## src/rtl/seven_seg_pkg.sv

```systemverilog
// seven_seg_pkg: shared constants for the seven-segment scanner.
// Segment patterns are stored active-high in {g,f,e,d,c,b,a} order;
// polarity is applied at the scanner outputs.
package seven_seg_pkg;

  // Entry n is the pattern for hex digit n (entry 15 listed first).
  localparam logic [15:0][6:0] SEG_TABLE = {
    7'h71,  // F: a e f g
    7'h79,  // E
    7'h5E,  // d
    7'h39,  // C
    7'h7C,  // b
    7'h77,  // A: a b c e f g
    7'h6F,  // 9
    7'h7F,  // 8: all
    7'h07,  // 7: a b c
    7'h7D,  // 6
    7'h6D,  // 5
    7'h66,  // 4
    7'h4F,  // 3
    7'h5B,  // 2
    7'h06,  // 1: b c
    7'h3F   // 0: a b c d e f
  };

  // Bits needed to hold values 0..v-1 (at least 1).
  function automatic int unsigned clog2(input int unsigned v);
    int unsigned r;
    r = 0;
    while ((64'd1 << r) < 64'(v)) r++;
    return (r == 0) ? 1 : r;
  endfunction

endpackage

```

## src/rtl/seven_seg_scanner_hex.sv

```systemverilog
// hex_to_seven_seg: combinational hex nibble to active-high segment decode.
module hex_to_seven_seg
  import seven_seg_pkg::*;
(
  input  logic [3:0] nibble,
  output logic [6:0] seg
);

  // Table lookup of the active-high pattern
  always_comb begin
    seg = SEG_TABLE[nibble];
  end

endmodule

```

## src/rtl/seven_seg_scanner.sv

```systemverilog
// seven_seg_scanner: time-multiplexed driver for N_DIGITS seven-segment digits.
// Optional feature: define SEVEN_SEG_LEADING_ZERO_BLANK_EN to suppress leading
// zeros (digit 0 always shown, a requested decimal point ends suppression).
module seven_seg_scanner
  import seven_seg_pkg::*;
#(
  parameter int unsigned N_DIGITS         = 4,
  parameter int unsigned PRESCALE         = 50000,
  parameter int unsigned BLANK_CYCLES     = 2,
  parameter bit          DIGIT_ACTIVE_LOW = 1'b1,
  parameter bit          SEG_ACTIVE_LOW   = 1'b1
) (
  input  logic                    clock,
  input  logic                    reset_n,
  input  logic                    enable,
  input  logic [4*N_DIGITS-1:0]   value,
  input  logic [N_DIGITS-1:0]     dp_in,
  input  logic [N_DIGITS-1:0]     blank_mask,
  output logic [N_DIGITS-1:0]     digit,
  output logic [6:0]              segments,
  output logic                    dp,
  output logic                    frame_tick
);

  localparam int unsigned IW = clog2(N_DIGITS);
  localparam int unsigned PW = clog2(PRESCALE);

  localparam logic [PW-1:0] PRESC_LAST = PW'(PRESCALE - 1);
  localparam logic [PW-1:0] BLANK_END  = PW'(BLANK_CYCLES);
  localparam logic [IW-1:0] IDX_LAST   = IW'(N_DIGITS - 1);

  localparam logic [N_DIGITS-1:0] DIGIT_OFF = DIGIT_ACTIVE_LOW ? '1 : '0;
  localparam logic [6:0]          SEG_OFF   = SEG_ACTIVE_LOW ? '1 : '0;
  localparam logic                DP_OFF    = SEG_ACTIVE_LOW;

  logic [PW-1:0]       presc_q, presc_d;
  logic [IW-1:0]       idx_q, idx_d;
  logic [3:0]          nib_q, nib_d;
  logic                dpl_q, dpl_d;
  logic                blank_q, blank_d;
  logic                pend_q, pend_d;
  logic [N_DIGITS-1:0] digit_q, digit_d;
  logic [6:0]          seg_q, seg_d;
  logic                dp_q, dp_d;
  logic                ft_q, ft_d;

  logic                boundary;
  logic                show;
  logic [6:0]          seg_hi;
  logic [N_DIGITS-1:0] onehot;

  hex_to_seven_seg u_dec (
    .nibble (nib_d),
    .seg    (seg_hi)
  );

`ifdef SEVEN_SEG_LEADING_ZERO_BLANK_EN
  logic [N_DIGITS-1:0] lz_sup;

  // Mark digits inside the leading-zero run, walking down from the MSB
  always_comb begin
    logic run;
    run    = 1'b1;
    lz_sup = '0;
    for (int unsigned i = N_DIGITS - 1; i >= 1; i--) begin
      run       = run && (value[4*i +: 4] == 4'h0) && !dp_in[i];
      lz_sup[i] = run;
    end
  end
`endif

  // Prescaler, digit index, slot latch and registered output computation
  always_comb begin
    presc_d  = presc_q;
    idx_d    = idx_q;
    nib_d    = nib_q;
    dpl_d    = dpl_q;
    blank_d  = blank_q;
    pend_d   = pend_q;
    ft_d     = 1'b0;
    boundary = 1'b0;

    if (enable) begin
      boundary = (presc_q == PRESC_LAST);
      if (boundary) begin
        presc_d = '0;
        idx_d   = (idx_q == IDX_LAST) ? '0 : idx_q + 1'b1;
        ft_d    = (idx_q == IDX_LAST);
      end else begin
        presc_d = presc_q + 1'b1;
      end
      // After reset no boundary has latched slot 0 yet, so the pending flag
      // loads it on the first enabled cycle, still inside the blank window.
      if (boundary || pend_q) begin
        nib_d   = value[{idx_d, 2'b00} +: 4];
        dpl_d   = dp_in[idx_d];
`ifdef SEVEN_SEG_LEADING_ZERO_BLANK_EN
        blank_d = blank_mask[idx_d] | lz_sup[idx_d];
`else
        blank_d = blank_mask[idx_d];
`endif
        pend_d  = 1'b0;
      end
    end

    // Outputs are derived from next state so they line up with the new slot.
    show   = enable && (presc_d >= BLANK_END) && !blank_d;
    onehot = N_DIGITS'(1) << idx_d;

    digit_d = show ? onehot : '0;
    seg_d   = show ? seg_hi : '0;
    dp_d    = show & dpl_d;

    if (DIGIT_ACTIVE_LOW) digit_d = ~digit_d;
    if (SEG_ACTIVE_LOW) begin
      seg_d = ~seg_d;
      dp_d  = ~dp_d;
    end
  end

  // State and output registers with synchronous active-low reset
  always_ff @(posedge clock) begin
    if (!reset_n) begin
      presc_q <= '0;
      idx_q   <= '0;
      nib_q   <= '0;
      dpl_q   <= 1'b0;
      blank_q <= 1'b1;
      pend_q  <= 1'b1;
      digit_q <= DIGIT_OFF;
      seg_q   <= SEG_OFF;
      dp_q    <= DP_OFF;
      ft_q    <= 1'b0;
    end else begin
      presc_q <= presc_d;
      idx_q   <= idx_d;
      nib_q   <= nib_d;
      dpl_q   <= dpl_d;
      blank_q <= blank_d;
      pend_q  <= pend_d;
      digit_q <= digit_d;
      seg_q   <= seg_d;
      dp_q    <= dp_d;
      ft_q    <= ft_d;
    end
  end

  assign digit      = digit_q;
  assign segments   = seg_q;
  assign dp         = dp_q;
  assign frame_tick = ft_q;

endmodule

```

## config.mk

```make
export PLATFORM = asap7
export DESIGN_NAME = seven_seg_scanner
export DESIGN_NICKNAME = d
export VERILOG_FILES = /design/src/rtl/seven_seg_pkg.sv /design/src/rtl/seven_seg_scanner_hex.sv /design/src/rtl/seven_seg_scanner.sv
export SDC_FILE = /design/constraint.sdc
export NUM_CORES = 1
export LEC_CHECK = 0
export ABC_AREA = 1
export BUFFER_PORTS_ARGS = -buffer_cell BUFx2_ASAP7_75t_R
export CORE_ASPECT_RATIO = 0.5
export CORE_UTILIZATION = 27
export CORNER = BC
export CTS_CLUSTER_DIAMETER = 15
export DETAILED_ROUTE_END_ITERATION = 8
export GPL_ROUTABILITY_DRIVEN = 1
export PLACE_DENSITY = 0.44
export SETUP_SLACK_MARGIN = 15.0
export SLEW_MARGIN = 20
export SYNTH_ARGS = -nofsm -noshare
export SYNTH_HDL_FRONTEND = slang
export SYNTH_SLANG_ARGS = --single-unit
```

## constraint.sdc

```tcl
# times in ps, capacitances in fF
create_clock -name clock -period 270 [get_ports clock]
set_input_delay 27 -clock clock [delete_from_list [all_inputs] [get_ports clock]]
set_output_delay 27 -clock clock [all_outputs]
set_load 2 [all_outputs]
```

Yosys cells after proc, flatten, opt, wreduce, memory -nomap -nowiden
Memories as Yosys holds them, arrays and structs flattened.
Cells that the tools add are included.

cells by class
  $add $sub $neg = 2
  order comparisons = 3
  equality and inequality tests = 2
  shifts and indexed selects = 2
  multiplexer cells = 19
  bitwise operators = 4
  reduce and logical (&&, ||, !) cells = 6

operators with widths
  cell                   number
  $mux 16                2
  $add 16x1->16 const B  1
  $eq 16x16->1 const B   1
  $ge 16x2->1 const B    1
  $shiftx 16x5->4        1
  $mux 7                 2
  $mux 4                 3
  $mux 2                 4
  $not 7->7              1
  $mux 1                 6
  $lt 4x5->1 const B     1
  $bmux 1 s2             2
  $not 4->4              1
  $shl 1x2->4 const A    1
  $lt 2x3->1 const B     1
  $reduce_and 3->1       1
  $add 2x1->2 const B    1
  $eq 2x2->1 const B     1
  $logic_and 1x1->1      2
  $reduce_and 2->1       1
  $and 1x1->1            1
  $logic_not 1->1        1
  $logic_or 1x1->1       1
  $not 1->1              1

word-level totals
  bits in registers = 38
  ROM bits = 112
  memories kept = 1

memories
  name              depth  width  rd ports  clocked after memory_dff  wr ports  line                         text
  (name not given)  16     7      1         0                         0         seven_seg_scanner_hex.sv:11  seg = SEG_TABLE[nibble];

Logic depth before layout (Yosys ltp)
Gate-level depths: netlist (run 1).

  depth after elaboration = 12
  mapped depth = 16

Modules after synthesis
From an unflattened synthesis (run 1), not the netlist that was laid out.

second synthesis, totals
  cells, all modules = 409
  area, all modules = 46.204 um^2

modules (own cells, without submodules)
  module             times used  cells an instance  area an instance (um^2)  sequential area each (um^2)
  seven_seg_scanner  1           369                42.020                   11.081
  hex_to_seven_seg   1           40                 4.184                    0.000

Least setup slack after synthesis (run 1)
Ideal clock, no wire load.

  path kind = register -> register
  start = register presc_q[9]
  end = register seg_q[0] (netlist: segments[0])
  setup time = 14.6 ps
  arrival = 255.9 ps
  setup slack = -0.4 ps
  cell stages (with the launch flop) = 14
  period minus slack after synthesis = 270.4 ps
  cells stage by stage = DFFHQNx1 NOR2x2 INVx2 NOR2x2 AND2x2 NAND2x1 AO21x1 BUFx6f AND2x2 AOI21x1 NOR2x2 NAND2x2 OAI21x1 OAI21x1

between the ends
  longest elaborated chain between the ends = 11
  elaborated cells on any way between the ends = 22
  classes of those cells = add/sub (1); order compare (1); eq/ne (1); shift (1); mux (12); bitwise (1); reduce/logical (4); memory (1)

ends and longest elaborated chain
  element                                                               line                      text
  from (decl)                                                           seven_seg_scanner.sv:36   logic [PW-1:0] presc_q, presc_d;
  from (signal assigned)                                                seven_seg_scanner.sv:135  presc_q <= presc_d;
  parallel branches: the longest is 9 deep, another holds $mem_v2 16x7  n/a
  $mux 7 *                                                              seven_seg_scanner.sv:111  seg_d = show ? seg_hi : '0;
  $not 7->7 *                                                           seven_seg_scanner.sv:116  seg_d = ~seg_d;
  to (signal assigned)                                                  seven_seg_scanner.sv:142  seg_q <= seg_d;
  to (decl)                                                             seven_seg_scanner.sv:43   logic [6:0] seg_q, seg_d;

Every way passes the cells marked *. The select of a mux whose other input is x is not followed.
A chain may end at the register's enable or synchronous reset.

Worst setup path after layout (run 1)
  start = register presc_q[8]
  end = register seg_q[3] (netlist: segments[3])

Same word-level chain as after synthesis.

==> results of run 1 <==
[critical path, stage by stage, from the launching register on]
cell and delay, ps:
DFFHQNx2 48, NOR2x2 16, INVx2 9, NOR2x2 11, AND2x4 16, NAND2x1 9, AO21x1 22, BUFx6f 19
AND2x4 18, INVx2 5, OAI21x1 17, BUFx3 23, OAI21x1 11, AOI21x1 9, OAI21x1 11
[metal layers]
| layer | vias to the layer above | global-route usage, % | routed length, µm |
|---|---|---|---|
| M4 | 32 | 1.56 | 37 |
| M2 | 1576 | 11.4 | 371 |
| M7 | - | 0 | 0 |
| M1 | 1291 | - | - |
| M3 | 89 | 10.7 | 421 |
| M5 | 0 | 1.21 | 22 |
| M6 | 0 | 0 | 0 |
[through the flow]
step | setup WS (ps) | utilization, % | area, µm² | instances | power (mW)
final | 10.1 | 35.4 | 53.8 | 506 | 0.566
after global routing | 1.08 | 35.4 | 53.8 | 506 | 0.584
after CTS | 10.1 | 34.8 | 53.0 | 500 | 0.569
after detailed placement | 2.24 | 33.0 | 50.2 | 483 | 0.343
after global placement | 1.74 | 33.0 | 50.2 | 483 | 0.343
after floorplan | 4.89 | - | 42.3 | 345 | 0.313
[cell type report]
cell class | count | area, µm² | area share (%)
multi-input cells | 240 | 27.6 | 51.3
flip-flops and latches | 38 | 11.2 | 20.8
repair buffers | 102 | 9.11 | 16.9
inverters | 54 | 2.60 | 4.82
well taps | 64 | 1.87 | 3.47
clock buffers | 7 | 1.39 | 2.57
clock inverters | 1 | 0.0729 | 0.135
[cells by family after synthesis]
family	Yosys count	share of synthesized area [%]
compound gates	79	21.4
simple gates	153	39.5
buf+inv	67	9.62
flops	38	26.4
xor+xnor	8	3.06
[state kept, by name, indices dropped and copies added (netlist names)]
name        count
presc_q        16
segments        7
digit           4
nib_q           4
idx_q           2
blank_q         1
dp              1
dpl_q           1
frame_tick      1
pend_q          1
[placed cells by master (no fill, tap or decap), drive strengths merged]
cell type	Yosys	final
BUF	13	109
INV	54	55
NOR2	46	46
NAND2	42	42
DFFHQN	38	38
OAI21	36	36
AOI21	26	26
AND2	19	19
AND3	17	17
NAND3	13	13
OA21	10	10
NOR3	6	6
AO21	5	5
AND4	5	5
XOR2	5	5
XNOR2	3	3
OR2	2	2
AND5	2	2
AOI22	1	1
OAI22	1	1
OR4	1	1
[worst paths after layout]
kind | slack (ps) | from | to
worst max-delay path | 10 | presc_q[8] | segments[3]
worst min-delay path | 4 | reset_n | blank_q
worst max register to register | 10 | presc_q[8] | segments[3]
worst min register to register | 35 | pend_q | pend_q
[repair_timing]
action	in CTS	in global routing
setup buffers	9	6
gates resized for setup	12	9
pin swaps	7	23
setup endpoints to repair	11	11
[power by group through the flow]
stage | Combinational [mW] | Sequential (mW) | Clock (mW)
2_1_floorplan | 0.0844 | 0.229 | 0
3_3_place_gp | 0.115 | 0.229 | 0
3_5_place_dp | 0.114 | 0.229 | 0
4_1_cts | 0.117 | 0.220 | 0.233
5_1_grt | 0.123 | 0.220 | 0.240
6_report | 0.117 | 0.220 | 0.229
==> metrics.md, run 1 <==
| Metric | Value |
|---|---|
| Cell types with the highest counts after synthesis | INVx1 (46), DFFHQNx1 (38), NOR2x1 (36), OAI21x1 (36), NAND2x1 (29) |
| Critical path startpoint category | flip-flop |
| Starting DRT DRC Count | 28 |
| Clock net sink count | 38 |
| Library cell occupying the most area in the post-synthesis netlist | DFFHQNx1 |
| Number of DRC violations after detailed routing | 0 |
| Seq cells post-synth | 38 |
| Full die area | 212 µm² |
| Highest clock rate | 3.85 GHz |
| Register clock-pin slew on the reported worst setup and hold paths | 19 ps |
| Most repeated cell in the gate-level netlist after synthesis | INVx1 |
| # rows | 32 |
| Ant. Diodes | 0 |
| H-tree levels | 2 |
| Drt via density | 5.91 |
| Capturing element type of the critical path | flip-flop |
| Type of the worst min-delay path | primary input to flip-flop |
| Global-route wire length before repair | 1370 µm |
| Die extent in x | 19.6 µm |
| Max Slew Vio Count | 0 |
| Switching power as a share of total power | 27.2% |
| Leakage power figure | 39.3 nW |
| Count of nets left with antenna violations after detail routing | 0 |
| Int Pwr | 0.412 mW |
| Count of warnings emitted by yosys | 1 |
| Grt total ovfl | 0 |
| Count of different cell masters after synthesis | 31 |
| Via count | between 2000 and 3000 |
| Power density normalized to cell area | 10500 nW/µm² |
| Arrival time at the worst endpoint | 294 ps |
| Core box area | 152 µm² |
| CTS Buf Count | 5 |
| Total of fill cells in the finished design | 750 |
| Starting density of the core | 27.6% |
| Pin count of the biggest net entering global routing | 15 |
| Top cells by area in the synthesized netlist | DFFHQNx1 (26%), OAI21x1 (10%), NOR2x1 (7.5%) |
| Count of final hold-check violations | 0 |
| Setup TNS | 0 ps |
| Net switching power | 0.154 mW |
| Tmin final | 260 ps |
| Rel. slew slack | 84.8% |
| Power share of the sequential group | 38.9% |
| Die span in y | around 11 µm |
| Vias in the first global route | 2945 |
| Transition time at the pin with the least slew margin | 48.6 ps |
| Mean area per synthesized cell | around 0.12 µm² |
| GRT Overall Usage | 5.15% |
| DPL Wire Length | between 600 and 700 µm |
| Latest clock arrival within the worst-skew pair | 43 ps |
| Worst hold stages | 2 |
| Start-to-end type of the worst setup path | flip-flop to flip-flop |
| Depth of the most critical reg-to-reg path | 14 |
| Share of synthesized registers carrying an async set or reset | 0% |
| RSZ-0062 raised after global routing | yes |
| Layout overhead on the synthesized area | 28.3% |
| Final setup violation count | 0 |
| Reported max-cap violation count | 0 |
| Post-layout net count | 468 |
| Worst clock skew on the final layout | 2.35 ps |
| Clock Tree Buf Depth | 2 |
| Part of the total power dissipated in combinational logic | around 21% |
| Part of the Yosys area used for sequential elements | 26.4% |
| Clock root cell | BUFx4 |
| Final clock period utilization by the worst path | between 90% and 100% |
| Share of Yosys cell area claimed by the top area cell type | a little over a quarter |
| Synth Net Count | approximately 370 |
| Total wire length | 853 µm |
| Worst IR Drop VDD | 4.70 mV |
| Number of buffers inserted by hold repair at cts | 0 |
| Clock group share of total power | about two fifths |
| Maximum fanout along the worst path | 10 |
| Buffers on Ports | 39 |
| Most common flop cell mapped by yosys | DFFHQNx1 |
| RePlAce Congestion | 0.557 |
| Boundary pin count | 40 |
| TritonCTS clock tree | done |
| Cells after synthesis | 345 |
| Status | finished clean |
| Number of detailed-routing iterations run before antenna repair | 4 |
| Fraction of layout instances using a drive strength above 1 | 45.7% |
| Synthesized area | 42.0 µm² |
| Routed WL per cell | 1.69 µm |
| Critical path required time | 305 ps |
| Final hold slack | 4.24 ps |
No activity file was read; power rests on OpenSTA's default activity.
==> run 2, diff against run 1 <==
--- a/config.mk
+++ b/config.mk
@@ -7,13 +7,15 @@
 export LEC_CHECK = 0
 export ABC_AREA = 1
 export BUFFER_PORTS_ARGS = -buffer_cell BUFx2_ASAP7_75t_R
+export CELL_PAD_IN_SITES_DETAIL_PLACEMENT = 0
+export CELL_PAD_IN_SITES_GLOBAL_PLACEMENT = 1
 export CORE_ASPECT_RATIO = 0.5
-export CORE_UTILIZATION = 27
+export CORE_UTILIZATION = 42
 export CORNER = BC
 export CTS_CLUSTER_DIAMETER = 15
 export DETAILED_ROUTE_END_ITERATION = 8
 export GPL_ROUTABILITY_DRIVEN = 1
-export PLACE_DENSITY = 0.44
+export PLACE_DENSITY = 0.76
 export SETUP_SLACK_MARGIN = 15.0
 export SLEW_MARGIN = 20
 export SYNTH_ARGS = -nofsm -noshare
==> metrics.md, run 2 (synthesized netlist as in run 1, its figures left out) <==
| Metric | Value |
|---|---|
| RePlAce Congestion | 0.543 |
| Fraction of layout instances using a drive strength above 1 | 44.8% |
| Worst clock skew on the final layout | 2.28 ps |
| Worst IR Drop VDD | 2.74 mV |
| Count of nets left with antenna violations after detail routing | 0 |
| Part of the total power dissipated in combinational logic | 24.9% |
| Area used by multi-input combinational logic | roughly 27 µm² |
| Length of routed M3 wiring | 397 µm |
| Capturing element type of the critical path | flip-flop |
| Core box area | roughly 95 µm² |
| Highest clock rate | 3.82 GHz |
| Switching power as a share of total power | 32.3% |
| Pin count of the biggest net entering global routing | 15 |
| Net switching power | between 0.15 and 0.2 mW |
| Leakage power figure | 37.4 nW |
| Drt via density | 6.16 |
| M2 demand-to-capacity share in global routing | 14.7% |
| Type of the worst min-delay path | primary input to flip-flop |
| Final non-filler cell total | 490 |
| Clock root cell | BUFx4 |
| Rel. slew slack | between 80% and 90% |
| Source of the critical timing path | presc_q[5] |
| Largest register by flop count | presc_q |
| Critical path startpoint category | flip-flop |
| Cell count after placement | 453 |
| Power density normalized to cell area | 9060 nW/µm² |
| Total wire length | 782 µm |
| Power share of the sequential group | 46.7% |
| TritonCTS clock tree | done |
| Die span in y | 9.07 µm |
| Via count | 3017 |
| Latest clock arrival within the worst-skew pair | around 43 ps |
| RSZ-0062 raised after global routing | yes |
| Transition time at the pin with the least slew margin | 47.9 ps |
| Post-route design area | 52.1 µm² |
| Vias in the first global route | 3029 |
| Starting density of the core | 44.1% |
| Buffers on Ports | 39 |
| Storage element area | 11.2 µm² |
| Number of detailed-routing iterations run before antenna repair | 3 |
| Beginning of the worst register-to-register path | presc_q[5] |
| Arrival time at the worst endpoint | 297 ps |
| Global-route wire length before repair | 1320 µm |
| Instance area after placement | 48.2 µm² |
| Capturing instance or port of the critical path | segments[3] |
| Max Slew Vio Count | 0 |
| Number of buffers inserted by hold repair at cts | 0 |
| H-tree levels | 2 |
| Full die area | 146 µm² |
| Final setup violation count | 0 |
| Register clock-pin slew on the reported worst setup and hold paths | about 19 ps |
| Maximum fanout along the worst path | 8 |
| Reg2reg end | segments[3] |
| Routed WL per cell | 1.60 µm |
| Layout overhead on the synthesized area | 24.1% |
| # rows | 25 |
| Count of final hold-check violations | 0 |
| Grt total ovfl | 0 |
| Boundary pin count | 40 |
| M4 layer usage reported by global route | 1.68% |
| Total of fill cells in the finished design | slightly above 500 |
| Final clock period utilization by the worst path | between 90% and 100% |
| Clock Tree Buf Depth | 2 |
| Reported max-cap violation count | 0 |
| CTS Buf Count | 5 |
| DPL Wire Length | 641 µm |
| Depth of the most critical reg-to-reg path | 13 |
| Most common cell after layout, fill and taps aside | BUFx3 |
| Die extent in x | 16.1 µm |
| Grt peak-use layer | M3 |
| Clock net sink count | 38 |
| Status | finished clean |
| GR M3 Demand/Resource | 14.9% |
| Clock group share of total power | 28.4% |
| Wl on M2 | just over 300 µm |
| Most frequent cells in the layout | BUFx3 (52), INVx1 (43), BUFx2 (39) |
| Routed length on M4 | roughly 41 µm |
| Ant. Diodes | 0 |
| GRT Overall Usage | 7.01% |
| Start-to-end type of the worst setup path | flip-flop to flip-flop |
| Critical path required time | 305 ps |
| Tmin final | 262 ps |
| Post-layout net count | 466 |
| Flip-flop count of the largest register, all copies and words added | 16 |
| Reg-to-reg slack, setup | 8 ps |
| Int Pwr | 0.320 mW |
| Number of DRC violations after detailed routing | 0 |
| Starting DRT DRC Count | 44 |
-- run 2: metrics by stage --
stage	total power [mW]	hold WS, ps	worst slack, ps	util (%)	setup TNS, ps
2_1_floorplan	0.313	34.2	4.89	-	0
3_3_place_gp	0.335	34.9	1.76	50.7	0
3_5_place_dp	0.336	35.3	-0.679	50.7	-0.893
4_1_cts	0.474	1.84	9.82	53.8	0
5_1_grt	0.486	3.32	-1.90	54.8	-6.72
6_report	0.472	3.32	7.99	54.8	0
-- run 2: area by class of cell --
class,count,share of cell area (%)
clock inverters,3,0.476
flip-flops and latches,38,21.6
well taps,50,2.80
clock buffers,5,0.980
repair buffers,100,16.7
inverters,54,4.93
multi-input cells,240,52.6
-- run 2: repair_timing --
item                                    in CTS  in global routing
gates resized for setup                     15                  1
endpoints found under the setup margin      11                 11
pin swaps                                   13                 15
cloned                                       0                  0
setup buffers                               19                 10
-- run 2: worst min-delay path by stage --
| stage | from | end | slack, ps | depth (start not counted) |
|---|---|---|---|---|
| detailed placement | pend_q | pend_q | 35 | 1 |
| global placement | pend_q | pend_q | 35 | 1 |
| floorplan | pend_q | pend_q | 34 | 1 |
| CTS | reset_n | blank_q | 2 | 2 |
| finish | reset_n | blank_q | 3 | 2 |
| global route | reset_n | blank_q | 3 | 2 |
-- run 2: metal layers --
metal,vias up,share of wire (%)
M3,100,51
M1,1288,-
M4,36,5.2
M5,0,4.7
M2,1593,39
M6,0,0
M7,-,0
-- run 2: worst max-delay path: stages (launching register included) --
cell and delay (ps):
DFFHQNx2 56, NAND2x2 18, NOR2x2 12, NAND2x2 14, OAI21x1 14, NAND2x2 19, BUFx6f 19, OAI21x1 10
OAI21x1 12, OAI21x1 13, NAND2x2 16, NOR3x2 20, BUFx3 20, OAI21x1 5
-- run 2: power groups by stage --
stage / combinational (mW) / sequential, mW / clock, mW
after floorplan: 0.0844 / 0.229 / 0
after global placement: 0.106 / 0.229 / 0
after detailed placement: 0.107 / 0.229 / 0
after CTS: 0.117 / 0.220 / 0.136
after global routing: 0.123 / 0.220 / 0.143
final: 0.118 / 0.220 / 0.134
==> run 3, diff against run 2 <==
--- a/config.mk
+++ b/config.mk
@@ -16,7 +16,7 @@
 export DETAILED_ROUTE_END_ITERATION = 8
 export GPL_ROUTABILITY_DRIVEN = 1
 export PLACE_DENSITY = 0.76
-export SETUP_SLACK_MARGIN = 15.0
+export SETUP_SLACK_MARGIN = 2.0
 export SLEW_MARGIN = 20
 export SYNTH_ARGS = -nofsm -noshare
 export SYNTH_HDL_FRONTEND = slang
==> metrics.md, run 3 (synthesized netlist as in run 1, its figures left out) <==
| Metric | Value |
|---|---|
| Most frequent cells in the layout | INVx1 (44), BUFx3 (43), BUFx2 (39) |
| Clock Tree Buf Depth | 2 |
| Critical path required time | 306 ps |
| CP max stage delay | 46 ps |
| Worst IR Drop VDD | 3.30 mV |
| H-tree levels | 2 |
| Critical path's slowest cell | DFFHQNx1 |
| Via count | 2999 |
| Pin count of the biggest net entering global routing | 15 |
| Layout overhead on the synthesized area | 22.6% |
| Transition time at the pin with the least slew margin | between 50 and 60 ps |
| Worst clock skew on the final layout | 2.52 ps |
| Number of DRC violations after detailed routing | 0 |
| TritonCTS clock tree | done |
| Total of fill cells in the finished design | 526 |
| Highest clock rate | 3.78 GHz |
| Maximum fanout along the worst path | 7 |
| Clock root cell | BUFx4 |
| CTS Buf Count | 5 |
| Final clock period utilization by the worst path | a little over nine tenths |
| DPL Wire Length | 629 µm |
| Vias in the first global route | approximately 2900 |
| Full die area | about 150 µm² |
| Start-to-end type of the worst setup path | flip-flop to flip-flop |
| RSZ-0062 raised after global routing | yes |
| Arrival time at the worst endpoint | 300 ps |
| Fraction of layout instances using a drive strength above 1 | 42.2% |
| Library cell appearing most often on the critical path | NOR2x2 |
| Core box area | 95.1 µm² |
| Routed WL per cell | between 1.5 and 2 µm |
| GRT Overall Usage | 6.65% |
| Largest register by flop count | presc_q |
| RePlAce Congestion | between 0.5 and 0.6 |
| Reported max-cap violation count | 0 |
| Status | finished clean |
| Overall power after layout | 0.566 mW |
| Leakage power figure | between 30 and 40 nW |
| Buffers on Ports | 39 |
| Type of the worst min-delay path | primary input to flip-flop |
| Flip-flop count of the largest register, all copies and words added | 16 |
| Clock net sink count | 38 |
| Drt via density | 6.23 |
| Most common cell after layout, fill and taps aside | INVx1 |
| Die extent in x | 16.1 µm |
| Critical path startpoint category | flip-flop |
| Count of nets left with antenna violations after detail routing | 0 |
| Latest clock arrival within the worst-skew pair | between 40 and 50 ps |
| Capturing element type of the critical path | flip-flop |
| Rel. slew slack | 83.9% |
| Global-route wire length before repair | 1270 µm |
| Cell-by-cell listing of the critical path | BUFx3 -> NOR2x2 -> NAND2x2 -> NOR2x2 -> BUFx6f -> AND3x1 -> XOR2x2 -> AOI21x1 -> NOR2x1 -> NAND2x1 -> NOR2x2 -> NOR3x2 -> BUFx3 -> OAI21x1 |
| Setup TNS | 0 ps |
| Starting density of the core | around 44% |
| Boundary pin count | 40 |
| Power density normalized to cell area | about 11000 nW/µm² |
| Grt total ovfl | 0 |
| Final standard cell utilization of the core | 54.1% |
| Final setup violation count | 0 |
| Max Slew Vio Count | 0 |
| Count of final hold-check violations | 0 |
| Tmin final | 265 ps |
| Number of detailed-routing iterations run before antenna repair | 4 |
| Total wire length | a little under 800 µm |
| Final hold slack | 2.95 ps |
| Post-layout net count | 457 |
| Register clock-pin slew on the reported worst setup and hold paths | between 15 and 20 ps |
| Die span in y | 9.07 µm |
| Ant. Diodes | 0 |
| Starting DRT DRC Count | 54 |
| # rows | 25 |
## run 3: stage by stage
step	setup WS (ps)	std cells	cell area [µm²]
final	5.13	481	51.4
after global routing	-4.91	481	51.4
after CTS	2.04	465	49.6
after detailed placement	-3.77	452	47.7
after global placement	-1.50	452	47.7
after floorplan	2.27	345	42.0
## run 3: layer usage
metal	GRT usage, %	up-vias	wire, µm	part of all wire, %
M7	0	-	0	0
M6	0	0	0	0
M5	2.16	0	38	4.9
M4	1.73	35	38	4.9
M3	14.1	109	375	49
M2	14.0	1585	317	41
M1	-	1270	-	-
## run 3: cell type report
class	instances	area, µm²	area share [%]
Multi-Input combinational cell	240	26.9	52.3
Sequential cell	38	11.2	21.7
Inverter	54	2.55	4.96
Timing Repair Buffer	91	7.86	15.3
Clock buffer	7	1.39	2.69
Clock inverter	1	0.0729	0.142
Tap cell	50	1.46	2.84
## run 3: worst max-delay path: cells and delay by family (launching register included)
kind | cells | cell delay (ps)
buffers and inverters | 3 | 55
DFF | 1 | 46
and+or+nand+nor | 8 | 108
AOI/OAI and AO/OA | 2 | 14
xor gates and xnor gates | 1 | 28
## run 3: path summary, 6_finish.rpt
path	startpoint	to	slack, ps	depth (start not counted)
hold / removal	reset_n	blank_q	3	2
setup reg to reg	presc_q[0]	segments[3]	5	14
setup / recovery	presc_q[0]	segments[3]	5	14
hold reg to reg	pend_q	pend_q	35	1
## run 3: power breakdown
part / leakage [nW] / internal [mW] / switching [mW]
combinational: 28.4 / 0.0525 / 0.0675
sequential: 6.01 / 0.217 / 0.00249
clock: 1.34 / 0.145 / 0.0817
## run 3: timing repair
action / in CTS / in global routing
gates resized for setup: 5 / 9
setup buffers: 5 / 16
pin swaps: 1 / 11
setup endpoints to repair: 8 / 11
hold buffers: 0 / 0
